===== config.mk =====
export PLATFORM = asap7
export DESIGN_NAME = transpose_rw_sequencer
export DESIGN_NICKNAME = d
export VERILOG_FILES = /design/src/rtl/transpose_rw_sequencer.sv
export SDC_FILE = /design/constraint.sdc
export NUM_CORES = 1
export LEC_CHECK = 0
export BUFFER_PORTS_ARGS = -buffer_cell BUFx4_ASAP7_75t_R
export CAP_MARGIN = 40
export CORE_UTILIZATION = 35
export CORNER = TC
export DETAILED_ROUTE_END_ITERATION = 6
export HOLD_SLACK_MARGIN = 5.0
export PLACE_DENSITY = 0.69
export SYNTH_ARGS = -nofsm -noshare
export SYNTH_HDL_FRONTEND = slang
export SYNTH_SLANG_ARGS = --single-unit

===== constraint.sdc =====
# times in ps, capacitances in fF
create_clock -name clk -period 310 [get_ports clk]
set_input_delay 31 -clock clk [delete_from_list [all_inputs] [get_ports clk]]
set_output_delay 31 -clock clk [all_outputs]
set_load 2 [all_outputs]

===== src/rtl/transpose_rw_sequencer.sv =====
// Address/enable sequencer for the two-bank ping-pong RAM of the matrix transpose.
// Writes land row-major at 0-cycle latency; reads issue column-major one per cycle.
// Read output lags the issue by one cycle (RAM latency).
module transpose_rw_sequencer #(
  parameter int ROWS   = 8,
  parameter int COLS   = 8,
  parameter int DATA_W = 16,
  parameter int ADDR_W = $clog2(ROWS*COLS)
) (
  input  logic              clk,
  input  logic              rst_n,
  input  logic              wr_command,
  input  logic              wr_ram_number,
  input  logic              rd_command,
  input  logic              rd_ram_number,
  input  logic              data_in_valid,
  input  logic [DATA_W-1:0] data_in,
  output logic              wr_finish_0,
  output logic              wr_finish_1,
  output logic              rd_finish_0,
  output logic              rd_finish_1,
  output logic [1:0]        ram_we,
  output logic [ADDR_W-1:0] ram_waddr,
  output logic [DATA_W-1:0] ram_wdata,
  output logic [1:0]        ram_re,
  output logic [ADDR_W-1:0] ram_raddr,
  input  logic [DATA_W-1:0] ram0_q,
  input  logic [DATA_W-1:0] ram1_q,
  output logic              data_out_valid,
  output logic [DATA_W-1:0] data_out,
  output logic              data_out_last
);

  localparam int N  = ROWS * COLS;
  localparam int RW = (ROWS > 1) ? $clog2(ROWS) : 1;
  localparam int CW = (COLS > 1) ? $clog2(COLS) : 1;

  localparam logic [ADDR_W-1:0] LAST_ADDR = ADDR_W'(N - 1);
  localparam logic [ADDR_W-1:0] COL_STEP  = ADDR_W'(COLS);
  localparam logic [ADDR_W-1:0] ADDR_ONE  = ADDR_W'(1);
  localparam logic [RW-1:0]     ROW_LAST  = RW'(ROWS - 1);
  localparam logic [RW-1:0]     ROW_ONE   = RW'(1);
  localparam logic [CW-1:0]     COL_ONE   = CW'(1);

  typedef enum logic {
    RD_IDLE = 1'b0,
    RD_RUN  = 1'b1
  } rd_state_e;

  // ---------------------------------------------------------------------------
  // Write engine
  // ---------------------------------------------------------------------------
  logic              wr_armed_q, wr_armed_d;
  logic [ADDR_W-1:0] wcnt_q, wcnt_d;
  logic              wr_acc;
  logic              wr_last;

  assign wr_acc  = wr_armed_q && data_in_valid;
  assign wr_last = wr_acc && (wcnt_q == LAST_ADDR);

  // Write strobes follow the live bank select; the address is the beat count.
  always_comb begin
    ram_we = 2'b00;
    if (wr_acc) begin
      ram_we[wr_ram_number] = 1'b1;
    end
  end

  assign ram_waddr   = wcnt_q;
  assign ram_wdata   = data_in;
  assign wr_finish_0 = wr_last && !wr_ram_number;
  assign wr_finish_1 = wr_last &&  wr_ram_number;

  // Command re-arms from address 0 and wins over the beat bookkeeping, which
  // also covers the back-to-back case (command on the finish beat).
  always_comb begin
    wr_armed_d = wr_armed_q;
    wcnt_d     = wcnt_q;
    if (wr_command) begin
      wr_armed_d = 1'b1;
      wcnt_d     = '0;
    end else if (wr_last) begin
      wr_armed_d = 1'b0;
      wcnt_d     = '0;
    end else if (wr_acc) begin
      wcnt_d     = wcnt_q + ADDR_ONE;
    end
  end

  // Write engine state register.
  always_ff @(posedge clk or negedge rst_n) begin
    if (!rst_n) begin
      wr_armed_q <= 1'b0;
      wcnt_q     <= '0;
    end else begin
      wr_armed_q <= wr_armed_d;
      wcnt_q     <= wcnt_d;
    end
  end

  // ---------------------------------------------------------------------------
  // Read engine
  // ---------------------------------------------------------------------------
  rd_state_e         rd_state_q, rd_state_d;
  logic [RW-1:0]     rr_q, rr_d;
  logic [CW-1:0]     rc_q, rc_d;
  logic [ADDR_W-1:0] raddr_q, raddr_d;
  logic              rd_pending_q, rd_pending_d;
  logic              rd_issue;
  logic              rd_last;

  assign rd_issue = (rd_state_q == RD_RUN);
  assign rd_last  = rd_issue && (raddr_q == LAST_ADDR);

  // One read per cycle in RD_RUN, to the live read bank.
  always_comb begin
    ram_re = 2'b00;
    if (rd_issue) begin
      ram_re[rd_ram_number] = 1'b1;
    end
  end

  assign ram_raddr   = raddr_q;
  assign rd_finish_0 = rd_last && !rd_ram_number;
  assign rd_finish_1 = rd_last &&  rd_ram_number;

  // Column-major walk: rows advance by adding COLS, the next column starts at
  // the column index itself. A command landing on the finish cycle is treated
  // like an already-pending one so the next frame still follows without a bubble.
  always_comb begin
    rd_state_d   = rd_state_q;
    rr_d         = rr_q;
    rc_d         = rc_q;
    raddr_d      = raddr_q;
    rd_pending_d = rd_pending_q;
    case (rd_state_q)
      RD_IDLE: begin
        if (rd_command) begin
          rd_state_d = RD_RUN;
          rr_d       = '0;
          rc_d       = '0;
          raddr_d    = '0;
        end
      end
      RD_RUN: begin
        if (rd_last) begin
          rr_d         = '0;
          rc_d         = '0;
          raddr_d      = '0;
          rd_pending_d = 1'b0;
          if (!(rd_pending_q || rd_command)) begin
            rd_state_d = RD_IDLE;
          end
        end else begin
          if (rd_command) begin
            rd_pending_d = 1'b1;
          end
          if (rr_q == ROW_LAST) begin
            rr_d    = '0;
            rc_d    = rc_q + COL_ONE;
            raddr_d = ADDR_W'(rc_q) + ADDR_ONE;
          end else begin
            rr_d    = rr_q + ROW_ONE;
            raddr_d = raddr_q + COL_STEP;
          end
        end
      end
      default: begin
        rd_state_d = RD_IDLE;
      end
    endcase
  end

  // Read engine state register.
  always_ff @(posedge clk or negedge rst_n) begin
    if (!rst_n) begin
      rd_state_q   <= RD_IDLE;
      rr_q         <= '0;
      rc_q         <= '0;
      raddr_q      <= '0;
      rd_pending_q <= 1'b0;
    end else begin
      rd_state_q   <= rd_state_d;
      rr_q         <= rr_d;
      rc_q         <= rc_d;
      raddr_q      <= raddr_d;
      rd_pending_q <= rd_pending_d;
    end
  end

  // ---------------------------------------------------------------------------
  // Output stage: aligned with the RAM's one-cycle read latency
  // ---------------------------------------------------------------------------
  logic dout_vld_q;
  logic dout_last_q;
  logic rd_bank_q;

  // Delay issue/finish by one cycle and remember which bank each read targeted.
  always_ff @(posedge clk or negedge rst_n) begin
    if (!rst_n) begin
      dout_vld_q  <= 1'b0;
      dout_last_q <= 1'b0;
      rd_bank_q   <= 1'b0;
    end else begin
      dout_vld_q  <= rd_issue;
      dout_last_q <= rd_last;
      if (rd_issue) begin
        rd_bank_q <= rd_ram_number;
      end
    end
  end

  assign data_out_valid = dout_vld_q;
  assign data_out_last  = dout_last_q;
  // Held at zero between frames so idle RAM output never leaks out.
  assign data_out       = dout_vld_q ? (rd_bank_q ? ram1_q : ram0_q) : '0;

endmodule


**Word level (Yosys, flattened, before mapping)**

Cells that the tools add are included.

- Add/sub/neg operators: 5
- Order comparisons: 4
- Equality and inequality tests: 5
- Muxes and demuxes: 30
- Bitwise gates (word level): 1
- Reduce and logical (&&, ||, !) cells: 17

Operators by type and width:

| operator | number |
|---|---|
| 6-bit two-way mux | 6 |
| 16-bit two-way mux | 2 |
| 3-bit two-way mux | 5 |
| 6-bit equality test (second input constant) | 2 |
| 3-bit case mux with 2 select lines | 2 |
| 6-bit case mux with 2 select lines | 1 |
| 1-bit logical AND | 9 |
| 1-bit two-way mux | 9 |
| 3-bit by 1-bit adder with 3-bit output (second input constant) | 2 |
| 6-bit by 1-bit adder with 6-bit output (second input constant) | 1 |
| 6-bit by 4-bit adder with 6-bit output (second input constant) | 1 |
| 3-bit by 1-bit adder with 4-bit output (second input constant) | 1 |
| 1-bit by 2-bit less-than comparator with 1-bit output (second input constant) | 2 |
| 2-bit two-way mux | 2 |
| 2-bit AND reduction | 2 |
| 2-bit nonzero test | 2 |
| 3-bit equality test (second input constant) | 1 |
| 3-bit by 1-bit != test with 1-bit output (second input constant) | 1 |
| 3-bit nonzero test | 1 |
| 1-bit demux with 1-bit select | 2 |
| 1-bit >= comparator (second input constant) | 2 |
| 1-bit logical NOT | 2 |
| 2-bit != test (second input constant) | 1 |
| 1-bit case mux with 2 select lines | 1 |
| other kinds (2) | 2 |

- Register bits: 24
- Input port bits: 55
- Word-level logic and storage cells: 72

**Longest topological paths before layout**

Gate-level depths: netlist of the first run.

- Word-level depth: 5
- Depth in mapped cells: 5

**Worst setup path after synthesis of the first run**

No wires, ideal clock.

- Kind: register -> output
- From: register wcnt_q[1] (netlist: ram_waddr[1])
- To: output port wr_finish_0
- Data arrival time: 213.1 ps
- Data required time: 279.0 ps
- Slack: 65.9 ps
- Stages on the path, launching flop included: 5
- Buffers on the path: 0
- Path through: DFFASRHQNx1 OR2x2 OR5x1 OR3x1 NOR2x1

- Longest elaborated chain between the ends: 3

RTL lines:

| item | line | text |
|---|---|---|
| from (decl) | 54 | `logic [ADDR_W-1:0] wcnt_q, wcnt_d;` |
| from (signal assigned) | 97 | `wcnt_q <= wcnt_d;` |
| 6-bit equality test | 59 | `assign wr_last = wr_acc && (wcnt_q == LAST_ADDR);` |
| 1-bit logical AND | 59 |  |
| 1-bit logical AND | 71 | `assign wr_finish_0 = wr_last && !wr_ram_number;` |
| to (decl) | 18 | `output logic wr_finish_0,` |

Every way passes these cells.

**Worst setup path after layout of the first run**

- From: register wcnt_q[0] (netlist: ram_waddr[0])
- To: output port wr_finish_1

- Longest elaborated chain between the ends: 3

RTL lines:

| item | line | text |
|---|---|---|
| 6-bit equality test | 59 |  |
| 1-bit logical AND | 59 |  |
| 1-bit logical AND | 72 | `assign wr_finish_1 = wr_last && wr_ram_number;` |
| to (decl) | 19 | `output logic wr_finish_1,` |

Every way passes these cells.

==> qor_table.md, run 1 <==
| Parameter | This run | Unit |
|:---|:---|:---|
| DR WL/cell | 1.53 | um |
| Clock tree from TritonCTS | built | - |
| Clock Tree Buf Depth | 2 | - |
| Top post-synthesis cells by count | AND2x2 (41), DFFASRHQNx1 (24), BUFx2 (23), INVx1 (23), AO21x1 (22) | - |
| Clock latency on the worst-skew pair | 50 | ps |
| Placed standard-cell area | 33.3 | um^2 |
| Minimum clock period | 308 | ps |
| Relative slew slack | 66.0 | % |
| Critical path class | reg2out | - |
| Overall fraction of global-route tracks in use | 5.96 | % |
| Cell leakage power | 30.8 | nW |
| Final setup TNS | 0 | ps |
| Iteration-0 DRC count of the detailed router | 33 | - |
| DP Cell Count | 339 | - |
| Number of maximum-capacitance constraint violations | 0 | - |
| Residual antenna-violating net count after detailed routing | 0 | - |
| Antenna Cells | 0 | - |
| Aggregate routed wire length | 533 | um |
| Clock transition at the registers of the reported paths | 42 | ps |
| Wire length of the first global-routing pass | 847 | um |
| Signed area change from the synthesized netlist to the final layout | 40.8 | % |
| Most used DFF post-synth | DFFASRHQNx1 | - |
| Cell chosen for the clock root | BUFx2 | - |
| Endpoints failing hold | 0 | - |
| First-pass DRT Iterations | 3 | - |
| Routability cong. | 0.518 | - |
| Nature of the critical path startpoint | flop | - |
| Final critical-path share of the clock period | 99.2 | % |
| Core Rows | 30 | - |
| Sequential-to-total area share from yosys stat | 37.5 | % |
| Maximum VDD drop | 0.00146 | V |
| Share of flip-flops with an asynchronous set or reset after synthesis | 100 | % |
| Setup repair after global routing missed its margin | true | - |
| Number of flip-flops and latches in the synthesized netlist | 24 | - |
| Vias in the first global route | 1842 | - |
| Path class of the lowest-slack min-delay path | in2reg | - |
| Net count of the finished layout | 345 | - |
| CP Launch Point | ram_waddr[0] | - |
| Status | complete, no violations | - |
| Top area cells in the synthesized netlist | DFFASRHQNx1 (37%), AND2x2 (15%), AO21x1 (7.9%), BUFx2 (6.9%), INVx1 (4.1%) | - |
| Worst clock skew | 5.42 | ps |
| R2R Path Start | rr_q[0] | - |
| Required time at the endpoint of the critical path | 279 | ps |
| Worst-path maximum fanout | 4 | - |
| Cell area after layout | 34.2 | um^2 |
| Count of final max-slew check failures | 0 | - |
| Initial cell density of the core | 36.3 | % |
| Total number of yosys warnings | 1 | - |
| Largest net degree at the start of global routing | 25 | - |
| Final non-filler cell total | 349 | - |
| Number of remaining DRC errors | 0 | - |
| Portion of synthesized cell area occupied by the leading cell type | 37.5 | % |
| Overflow after GRT | 0 | - |
| Most frequent cell after synthesis | AND2x2 | - |
| Fmax achieved | 3250 | MHz |
| Transition at the pin with the smallest max-transition slack | 109 | ps |
| Via total after detailed routing | 1973 | - |
| Power density over the cells | 4730 | mW/mm^2 |
| Boundary Pins | 109 | - |
| Routed via count divided by cell count | 5.65 | - |
| Number of unique standard cell types used by synthesis | 21 | - |
| Fraction of final layout cells with drive strength greater than 1 | 49.8 | % |
| Core Area | 66.9 | um^2 |
| Number of instances in the synthesized netlist | 201 | - |
| Syn Area/Cell | 0.121 | um^2 |
| Final Setup Violations | 0 | - |
| Mapped cell area | 24.3 | um^2 |
| Number of port buffers | 76 | - |
| HPWL after DPL | 418 | um |
| CTS H-tree depth | 1 | - |
| Cell type with the largest total area after synthesis | DFFASRHQNx1 | - |
| # clock sinks | 24 | - |
| Kind of end point of the critical path | output port | - |
| Die area | 107 | um^2 |
| Height of the chip | 10.3 | um |
| Arrival time at the worst endpoint | 277 | ps |
| Fin Hold WS | 6.99 | ps |
| Total clock buffers created by CTS | 3 | - |
| Hold path start | rd_command | - |
| Chip Width | 10.3 | um |
==> cell usage in the layout (no fill, tap or decap), drive strengths merged <==
master,instances
BUF,88
AND2,41
DFFASRHQN,24
TIEHI,24
INV,23
AO21,23
NOR2,10
AND3,9
NAND2,8
AO32,8
OR3,7
XNOR2,6
OR2,5
OAI21,5
OR4,2
XOR2,2
OR5,1
AND4,1
OA21,1
AOI21,1
==> registers in the layout, summed over array words and instances (netlist names), 3 cells and up <==
| name | flops |
|---|---|
| ram_waddr | 6 |
| rr_q | 3 |
| ram_raddr | 6 |
| rc_q | 3 |
==> through the flow <==
stage / util [%] / total power [W] / setup slack, ps
after global routing: 51.1 / 0.000167 / -4.60
after floorplan: - / 0.0000925 / 65.9
final: 51.1 / 0.000162 / 2.35
after detailed placement: 49.8 / 0.000115 / 38.4
after global placement: 49.8 / 0.000114 / 41.0
after CTS: 51.1 / 0.000163 / 2.10
==> area by class of cell <==
type / count / area (um^2)
timing repair buffer: 84 / 8.44
fill: 371 / 32.7
sequential: 24 / 9.10
tie: 24 / 1.05
multi-input combinational: 130 / 12.5
tap: 60 / 1.75
inverter: 23 / 1.01
clock buffer: 4 / 0.394
==> logic make-up after synthesis <==
| family | share of synthesized area, % |
|---|---|
| buffers and inverters | 11.0 |
| other | 0.180 |
| xor gates and xnor gates | 5.28 |
| and+or+nand+nor | 30.6 |
| DFF | 37.5 |
| AOI/OAI and AO/OA | 15.5 |
==> power breakdown <==
| group | leakage (nW) | switching, W | internal, W |
|---|---|---|---|
| clock network | 0.443 | 0.0000276 | 0.0000209 |
| registers | 3.86 | 0.000000576 | 0.0000597 |
| logic | 26.5 | 0.0000199 | 0.0000333 |
==> worst max-delay path: stages (launching register included) <==
cell	delay, ps
DFFASRHQNx1	68
OR2x2	29
OR5x1	50
OR3x1	42
NOR2x1	17
BUFx4f	21
==> final timing paths <==
| kind | endpoint | slack [ps] | cells after the start |
|---|---|---|---|
| setup / recovery | wr_finish_1 | 2 | 5 |
| hold / removal | rc_q[1] | 7 | 3 |
| setup reg to reg | ram_raddr[3] | 68 | 4 |
| hold reg to reg | rd_issue | 66 | 2 |
| max in group asynchronous | data_out_valid | 255 | 3 |
| min in group asynchronous | ram_raddr[3] | 23 | 3 |
==> per-layer routing <==
metal	GRT usage, %	vias to the layer above	wire length [um]
M1	-	786	-
M2	14.1	989	222
M3	10.1	130	215
M4	2.32	60	60
M5	2.73	8	34
M6	0.242	0	0
M7	0	-	0
==> repair_timing <==
action,in CTS,in global routing
resized for setup,2,0
hold buffers,3,0
setup endpoints to repair,2,2
pin swaps,2,0
hold endpoints to repair,25,0
setup buffers,3,0
Note: power is estimated with default switching activity, not from simulation.
==> run 2: changes to the inputs <==
--- a/config.mk
+++ b/config.mk
@@ -7,11 +7,11 @@
 export LEC_CHECK = 0
 export BUFFER_PORTS_ARGS = -buffer_cell BUFx4_ASAP7_75t_R
 export CAP_MARGIN = 40
-export CORE_UTILIZATION = 35
+export CORE_UTILIZATION = 46
 export CORNER = TC
 export DETAILED_ROUTE_END_ITERATION = 6
 export HOLD_SLACK_MARGIN = 5.0
-export PLACE_DENSITY = 0.69
+export PLACE_DENSITY = 0.85
 export SYNTH_ARGS = -nofsm -noshare
 export SYNTH_HDL_FRONTEND = slang
 export SYNTH_SLANG_ARGS = --single-unit
==> run 2 against run 1 <==
Setup slack gained 2.0 ps; sequential power is essentially flat; sequential share of layout area increased by 0.25 points; hold slack improved by 5.4 ps; first-iteration DRC count decreased by 6.1%; register-to-register slack worse by 3 ps; global-route usage increased by 1.8 points.
==> qor_table.md, run 2 (same netlist as run 1, synthesis figures left out) <==
| Parameter | This run | Unit |
|:---|:---|:---|
| Status | complete, no violations | - |
| Nature of the critical path startpoint | flop | - |
| Vias in the first global route | 1886 | - |
| CTS H-tree depth | 1 | - |
| Relative slew slack | 65.4 | % |
| Residual antenna-violating net count after detailed routing | 0 | - |
| Overall fraction of global-route tracks in use | 7.80 | % |
| Endpoints failing hold | 0 | - |
| Boundary Pins | 109 | - |
| Footprint of the multi-input gates | 12.5 | um^2 |
| # clock sinks | 24 | - |
| Net count of the finished layout | 346 | - |
| End-of-flow core utilization | 66.7 | % |
| Final critical-path share of the clock period | 98.6 | % |
| Fmax achieved | 3270 | MHz |
| Power density over the cells | 4400 | mW/mm^2 |
| Antenna Cells | 0 | - |
| Worst clock skew | 4.54 | ps |
| DR WL/cell | 1.59 | um |
| Largest net degree at the start of global routing | 25 | - |
| Clock transition at the registers of the reported paths | 38 | ps |
| Clock Tree Buf Depth | 2 | - |
| Die area | 85.9 | um^2 |
| Initial cell density of the core | 47.8 | % |
| Setup repair after global routing missed its margin | true | - |
| Total clock buffers created by CTS | 3 | - |
| Transition at the pin with the smallest max-transition slack | 111 | ps |
| Worst-path maximum fanout | 3 | - |
| Most frequent cells in the layout | BUFx4 (74), AND2x2 (41), DFFASRHQNx1 (24), TIEHIx1 (24), INVx1 (23) | - |
| Cell leakage power | 30.8 | nW |
| Maximum VDD drop | 0.00141 | V |
| Core Area | 50.8 | um^2 |
| Signed area change from the synthesized netlist to the final layout | 39.5 | % |
| Wire length of the first global-routing pass | 886 | um |
| Path class of the lowest-slack min-delay path | in2reg | - |
| Fraction of final layout cells with drive strength greater than 1 | 49.8 | % |
| HPWL after DPL | 436 | um |
| Cell chosen for the clock root | BUFx2 | - |
| Via total after detailed routing | 2047 | - |
| Number of maximum-capacitance constraint violations | 0 | - |
| Clock latency on the worst-skew pair | 48 | ps |
| First-pass DRT Iterations | 3 | - |
| Overflow after GRT | 0 | - |
| Critical path class | reg2out | - |
| Clock tree from TritonCTS | built | - |
| Seq. cell area | 9.10 | um^2 |
| Chip Width | 9.27 | um |
| Number of remaining DRC errors | 0 | - |
| Routability cong. | 0.498 | - |
| Filler Cells Inserted | 268 | - |
| Kind of end point of the critical path | output port | - |
| Most common cell after layout, fill and taps aside | BUFx4 | - |
| Iteration-0 DRC count of the detailed router | 31 | - |
| Routed via count divided by cell count | 6.00 | - |
| Count of final max-slew check failures | 0 | - |
| Final Setup Violations | 0 | - |
| Core Rows | 26 | - |
| Fin Hold WS | 12.4 | ps |
| Height of the chip | 9.27 | um |
| Arrival time at the worst endpoint | 275 | ps |
| Minimum clock period | 306 | ps |
| Aggregate routed wire length | 543 | um |
| Required time at the endpoint of the critical path | 279 | ps |
| Number of port buffers | 76 | - |
run 2: cell type report:
class | count | share of cell area [%]
Multi-Input combinational cell | 130 | 36.8
Sequential cell | 24 | 26.9
Timing Repair Buffer | 85 | 25.2
Tap cell | 52 | 4.48
Tie cell | 24 | 3.10
Inverter | 23 | 2.97
Clock buffer | 3 | 0.645
run 2: worst paths after layout:
check                               endpoint  depth (start not counted)  slack (ps)          from
worst max register to register  ram_raddr[3]                          4          64       rr_q[0]
max in group asynchronous            rc_q[0]                          3         253         rst_n
worst min-delay path                 rc_q[1]                          3          12    rd_command
worst min register to register      rd_issue                          2          70  rd_pending_q
min in group asynchronous       ram_waddr[5]                          3          29         rst_n
worst max-delay path             wr_finish_1                          5           4  ram_waddr[0]
run 2: what timing repair did:
item                                   CTS  global route
pin swaps                                2             5
hold buffers                             3             0
setup buffers                            3             1
endpoints found under the hold margin   25             0
resized for setup                        0             2
setup endpoints to repair                2             2
run 2: per-stage QoR:
step	power (W)	std cells	area (um^2)	setup WS [ps]	TNS, ps
final	0.000149	341	33.9	4.37	0
after global placement	0.000114	331	33.1	41.6	0
after floorplan	0.0000925	224	25.3	65.9	0
after global routing	0.000154	341	33.9	-3.13	-5.30
after detailed placement	0.000115	331	33.1	37.2	0
after CTS	0.000150	340	33.8	1.34	0
run 2: per-layer routing:
metal	wire (um)	vias to the layer above	GRT usage (%)	share of wire, %
M5	32	4	3.01	5.9
M6	0	0	0.228	0
M7	0	-	0	0
M3	235	150	14.4	43
M4	66	60	2.27	12
M2	208	1046	18.5	38
M1	-	787	-	-
run 2: power by group:
group	leakage [nW]	switching [W]	internal, W	total (W)
registers	3.86	0.000000595	0.0000598	0.0000604
clock network	0.205	0.0000251	0.0000102	0.0000353
logic	26.7	0.0000200	0.0000333	0.0000533
run 2: worst max-delay path, stage by stage (launching register included):
cell and delay, ps:
DFFASRHQNx1 67, OR2x2 29, OR5x1 53, OR3x1 42, NOR2x1 17, BUFx4f 20
==> run 3: changes to the inputs <==
--- a/config.mk
+++ b/config.mk
@@ -5,6 +5,7 @@
 export SDC_FILE = /design/constraint.sdc
 export NUM_CORES = 1
 export LEC_CHECK = 0
+export ABC_AREA = 1
 export BUFFER_PORTS_ARGS = -buffer_cell BUFx4_ASAP7_75t_R
 export CAP_MARGIN = 40
 export CORE_UTILIZATION = 46
==> run 3 against run 2 <==
Critical path depth unchanged; cell area shrank 2.1%; non-clock buffer count is 5 lower; first-iteration DRC count fell by 61%; synthesized cell count shrank 7.0%; critical endpoint is now wr_finish_0.
==> qor_table.md, run 3 <==
| Parameter | This run | Unit |
|:---|:---|:---|
| Initial cell density of the core | 47.4 | % |
| DR WL/cell | 1.55 | um |
| Residual antenna-violating net count after detailed routing | 0 | - |
| Number of port buffers | 76 | - |
| Number of instances in the synthesized netlist | 187 | - |
| Total number of yosys warnings | 1 | - |
| Core Area | 50.0 | um^2 |
| Routability cong. | 0.543 | - |
| Portion of synthesized cell area occupied by the leading cell type | 38.3 | % |
| Final setup TNS | 0 | ps |
| Routed via count divided by cell count | 5.77 | - |
| HPWL after DPL | 426 | um |
| Count of final max-slew check failures | 0 | - |
| CTS H-tree depth | 1 | - |
| Filler Cells Inserted | 274 | - |
| Clock Tree Buf Depth | 2 | - |
| Syn Area/Cell | 0.127 | um^2 |
| Critical path cell sequence | NOR2x1, NAND2x1, NOR3x1, AND2x2, BUFx4 | - |
| Worst clock skew | 4.18 | ps |
| Path class of the lowest-slack min-delay path | in2reg | - |
| Cell chosen for the clock root | BUFx2 | - |
| Sequential cell fraction of total power | 40.6 | % |
| Largest net degree at the start of global routing | 25 | - |
| Top area cells in the synthesized netlist | DFFASRHQNx1 (38%), OA21x2 (15%), NAND2x1 (6.6%), BUFx2 (5.8%), NOR2x1 (5.5%) | - |
| Setup repair after global routing missed its margin | false | - |
| Cell type with the largest total area after synthesis | DFFASRHQNx1 | - |
| Most frequent cell after synthesis | OA21x2 | - |
| Required time at the endpoint of the critical path | 279 | ps |
| Via total after detailed routing | 1881 | - |
| Vias in the first global route | 1710 | - |
| Clock latency on the worst-skew pair | 48 | ps |
| Share of flip-flops with an asynchronous set or reset after synthesis | 100 | % |
| Worst-path maximum fanout | 4 | - |
| Number of unique standard cell types used by synthesis | 22 | - |
| Top post-synthesis cells by count | OA21x2 (36), INVx1 (28), DFFASRHQNx1 (24) | - |
| Final critical-path share of the clock period | 95.2 | % |
| Clock transition at the registers of the reported paths | 38 | ps |
| Share of power burned in the clock network | 29.1 | % |
| Cell leakage power | 30.3 | nW |
| Instance count along the most critical hold path | 3 | - |
| Sequential-to-total area share from yosys stat | 38.3 | % |
| Final Setup Violations | 0 | - |
| Relative slew slack | 64.4 | % |
| Kind of end point of the critical path | output port | - |
| Critical path class | reg2out | - |
| Die area | 84.3 | um^2 |
| Status | complete, no violations | - |
| Combinational Power Share | 30.3 | % |
| Number of remaining DRC errors | 0 | - |
| Slowest-stage cell, CP | DFFASRHQNx1 | - |
| Switching power share of the total | 28.4 | % |
| First-pass DRT Iterations | 3 | - |
| Aggregate routed wire length | 505 | um |
| Maximum VDD drop | 0.00169 | V |
| Overall fraction of global-route tracks in use | 7.29 | % |
| Arrival time at the worst endpoint | 264 | ps |
| Boundary Pins | 109 | - |
| Largest stage delay on the critical path | 82 | ps |
| End-of-flow core utilization | 66.3 | % |
| Number of maximum-capacitance constraint violations | 0 | - |
| Clock tree from TritonCTS | built | - |
| Height of the chip | 9.18 | um |
| Net count of the finished layout | 330 | - |
| Signed area change from the synthesized netlist to the final layout | 39.8 | % |
| R2R depth | 4 | - |
| Total clock buffers created by CTS | 3 | - |
| Internal power | 0.000116 | W |
| Most used DFF post-synth | DFFASRHQNx1 | - |
| Core Rows | 26 | - |
| Switching power | 0.0000458 | W |
| Post_cts resized | 0 | - |
| Number of flip-flops and latches in the synthesized netlist | 24 | - |
| Antenna Cells | 0 | - |
| Endpoints failing hold | 0 | - |
| Minimum clock period | 295 | ps |
| Overflow after GRT | 0 | - |
| Fraction of final layout cells with drive strength greater than 1 | 48.5 | % |
| Most frequent cells in the layout | BUFx4 (76), OA21x2 (36), INVx1 (28), DFFASRHQNx1 (24), TIEHIx1 (24) | - |
| Nature of the critical path startpoint | flop | - |
| Chip Width | 9.18 | um |
| Fmax achieved | 3390 | MHz |
| # clock sinks | 24 | - |
| Power density over the cells | 4870 | mW/mm^2 |
| Mapped cell area | 23.7 | um^2 |
| Most common cell after layout, fill and taps aside | BUFx4 | - |
| Wire length of the first global-routing pass | 798 | um |
| Transition at the pin with the smallest max-transition slack | 114 | ps |
| Iteration-0 DRC count of the detailed router | 12 | - |
[run 3: cell count changes after synthesis, moves of 5 or more]
cell,change
OA21x2,+35
NAND2x1,+10
NOR2x1,+5
OAI21x1,+5
AO21x1,-16
AND2x2,-35
AOI21x1,+5
NOR3x1,+5
INVx1,+5
AND3x1,-6
OR3x1,-6
AO32x1,-8
OR2x2,-5
XNOR2x2,-5
[run 3: what timing repair did]
action	4_1_cts	5_1_grt
hold buffers	3	0
setup buffers	0	0
endpoints found under the hold margin	25	0
[run 3: cells by family (layout without fill, tap and decap cells)]
family                 Yosys count  after routing  share of synthesized area, %
AO/OA/AOI/OAI                   59             59                          26.2
XOR/XNOR                         3              3                          2.03
buffers and inverters           50            114                          12.2
flip-flops                      24             24                          38.3
other                            1             24                         0.184
AND/OR/NAND/NOR                 50             50                          21.1
[run 3: per-layer routing]
layer | routed length, um | share of wire, % | vias up | track usage [%]
M1 | - | - | 728 | -
M2 | 205 | 41 | 966 | 18.0
M3 | 203 | 40 | 136 | 12.1
M4 | 76 | 15 | 43 | 3.16
M5 | 19 | 3.8 | 8 | 2.45
M6 | 0 | 0 | 0 | 0.312
M7 | 0 | 0 | - | 0
[run 3: path summary, 6_finish.rpt]
| check | start | endpoint | slack [ps] |
|---|---|---|---|
| max in group asynchronous | rst_n | ram_raddr[3] | 255 |
| max | ram_waddr[3] | wr_finish_0 | 15 |
| min | wr_command | ram_waddr[5] | 12 |
| max reg2reg | ram_raddr[2] | rr_q[2] | 67 |
| min reg2reg | ram_waddr[4] | ram_waddr[4] | 61 |
| min in group asynchronous | rst_n | rc_q[2] | 26 |
[run 3: final cells by class]
class	count	area [um^2]	share of cell area, %
multi-input cells	112	11.7	35.2
flip-flops and latches	24	9.10	27.4
repair buffers	80	8.06	24.3
well taps	52	1.52	4.57
inverters	30	1.37	4.13
tie cells	24	1.05	3.16
clock buffers	4	0.394	1.19
[run 3: per-stage QoR]
stage	total power, W	area [um^2]	cells	hold slack, ps	worst slack [ps]
2_1_floorplan	0.0000946	24.7	210	9.84	89.9
3_3_place_gp	0.000116	32.6	319	44.0	77.1
3_5_place_dp	0.000116	32.6	319	43.8	73.6
4_1_cts	0.000163	33.2	326	9.63	13.9
5_1_grt	0.000167	33.2	326	8.62	5.50
6_report	0.000162	33.2	326	11.7	15.0
[run 3: critical path: cells and delay by family, from the launching register on]
family | cells | cell delay (ps)
DFF | 1 | 82
and+or+nand+nor | 4 | 107
buffers and inverters | 1 | 26
[run 3: power groups by stage]
stage	sequential (W)	clock, W	combinational (W)
2_1_floorplan	0.0000681	0	0.0000265
3_3_place_gp	0.0000679	0	0.0000482
3_5_place_dp	0.0000679	0	0.0000485
4_1_cts	0.0000656	0.0000481	0.0000491
5_1_grt	0.0000656	0.0000500	0.0000509
6_report	0.0000657	0.0000470	0.0000490
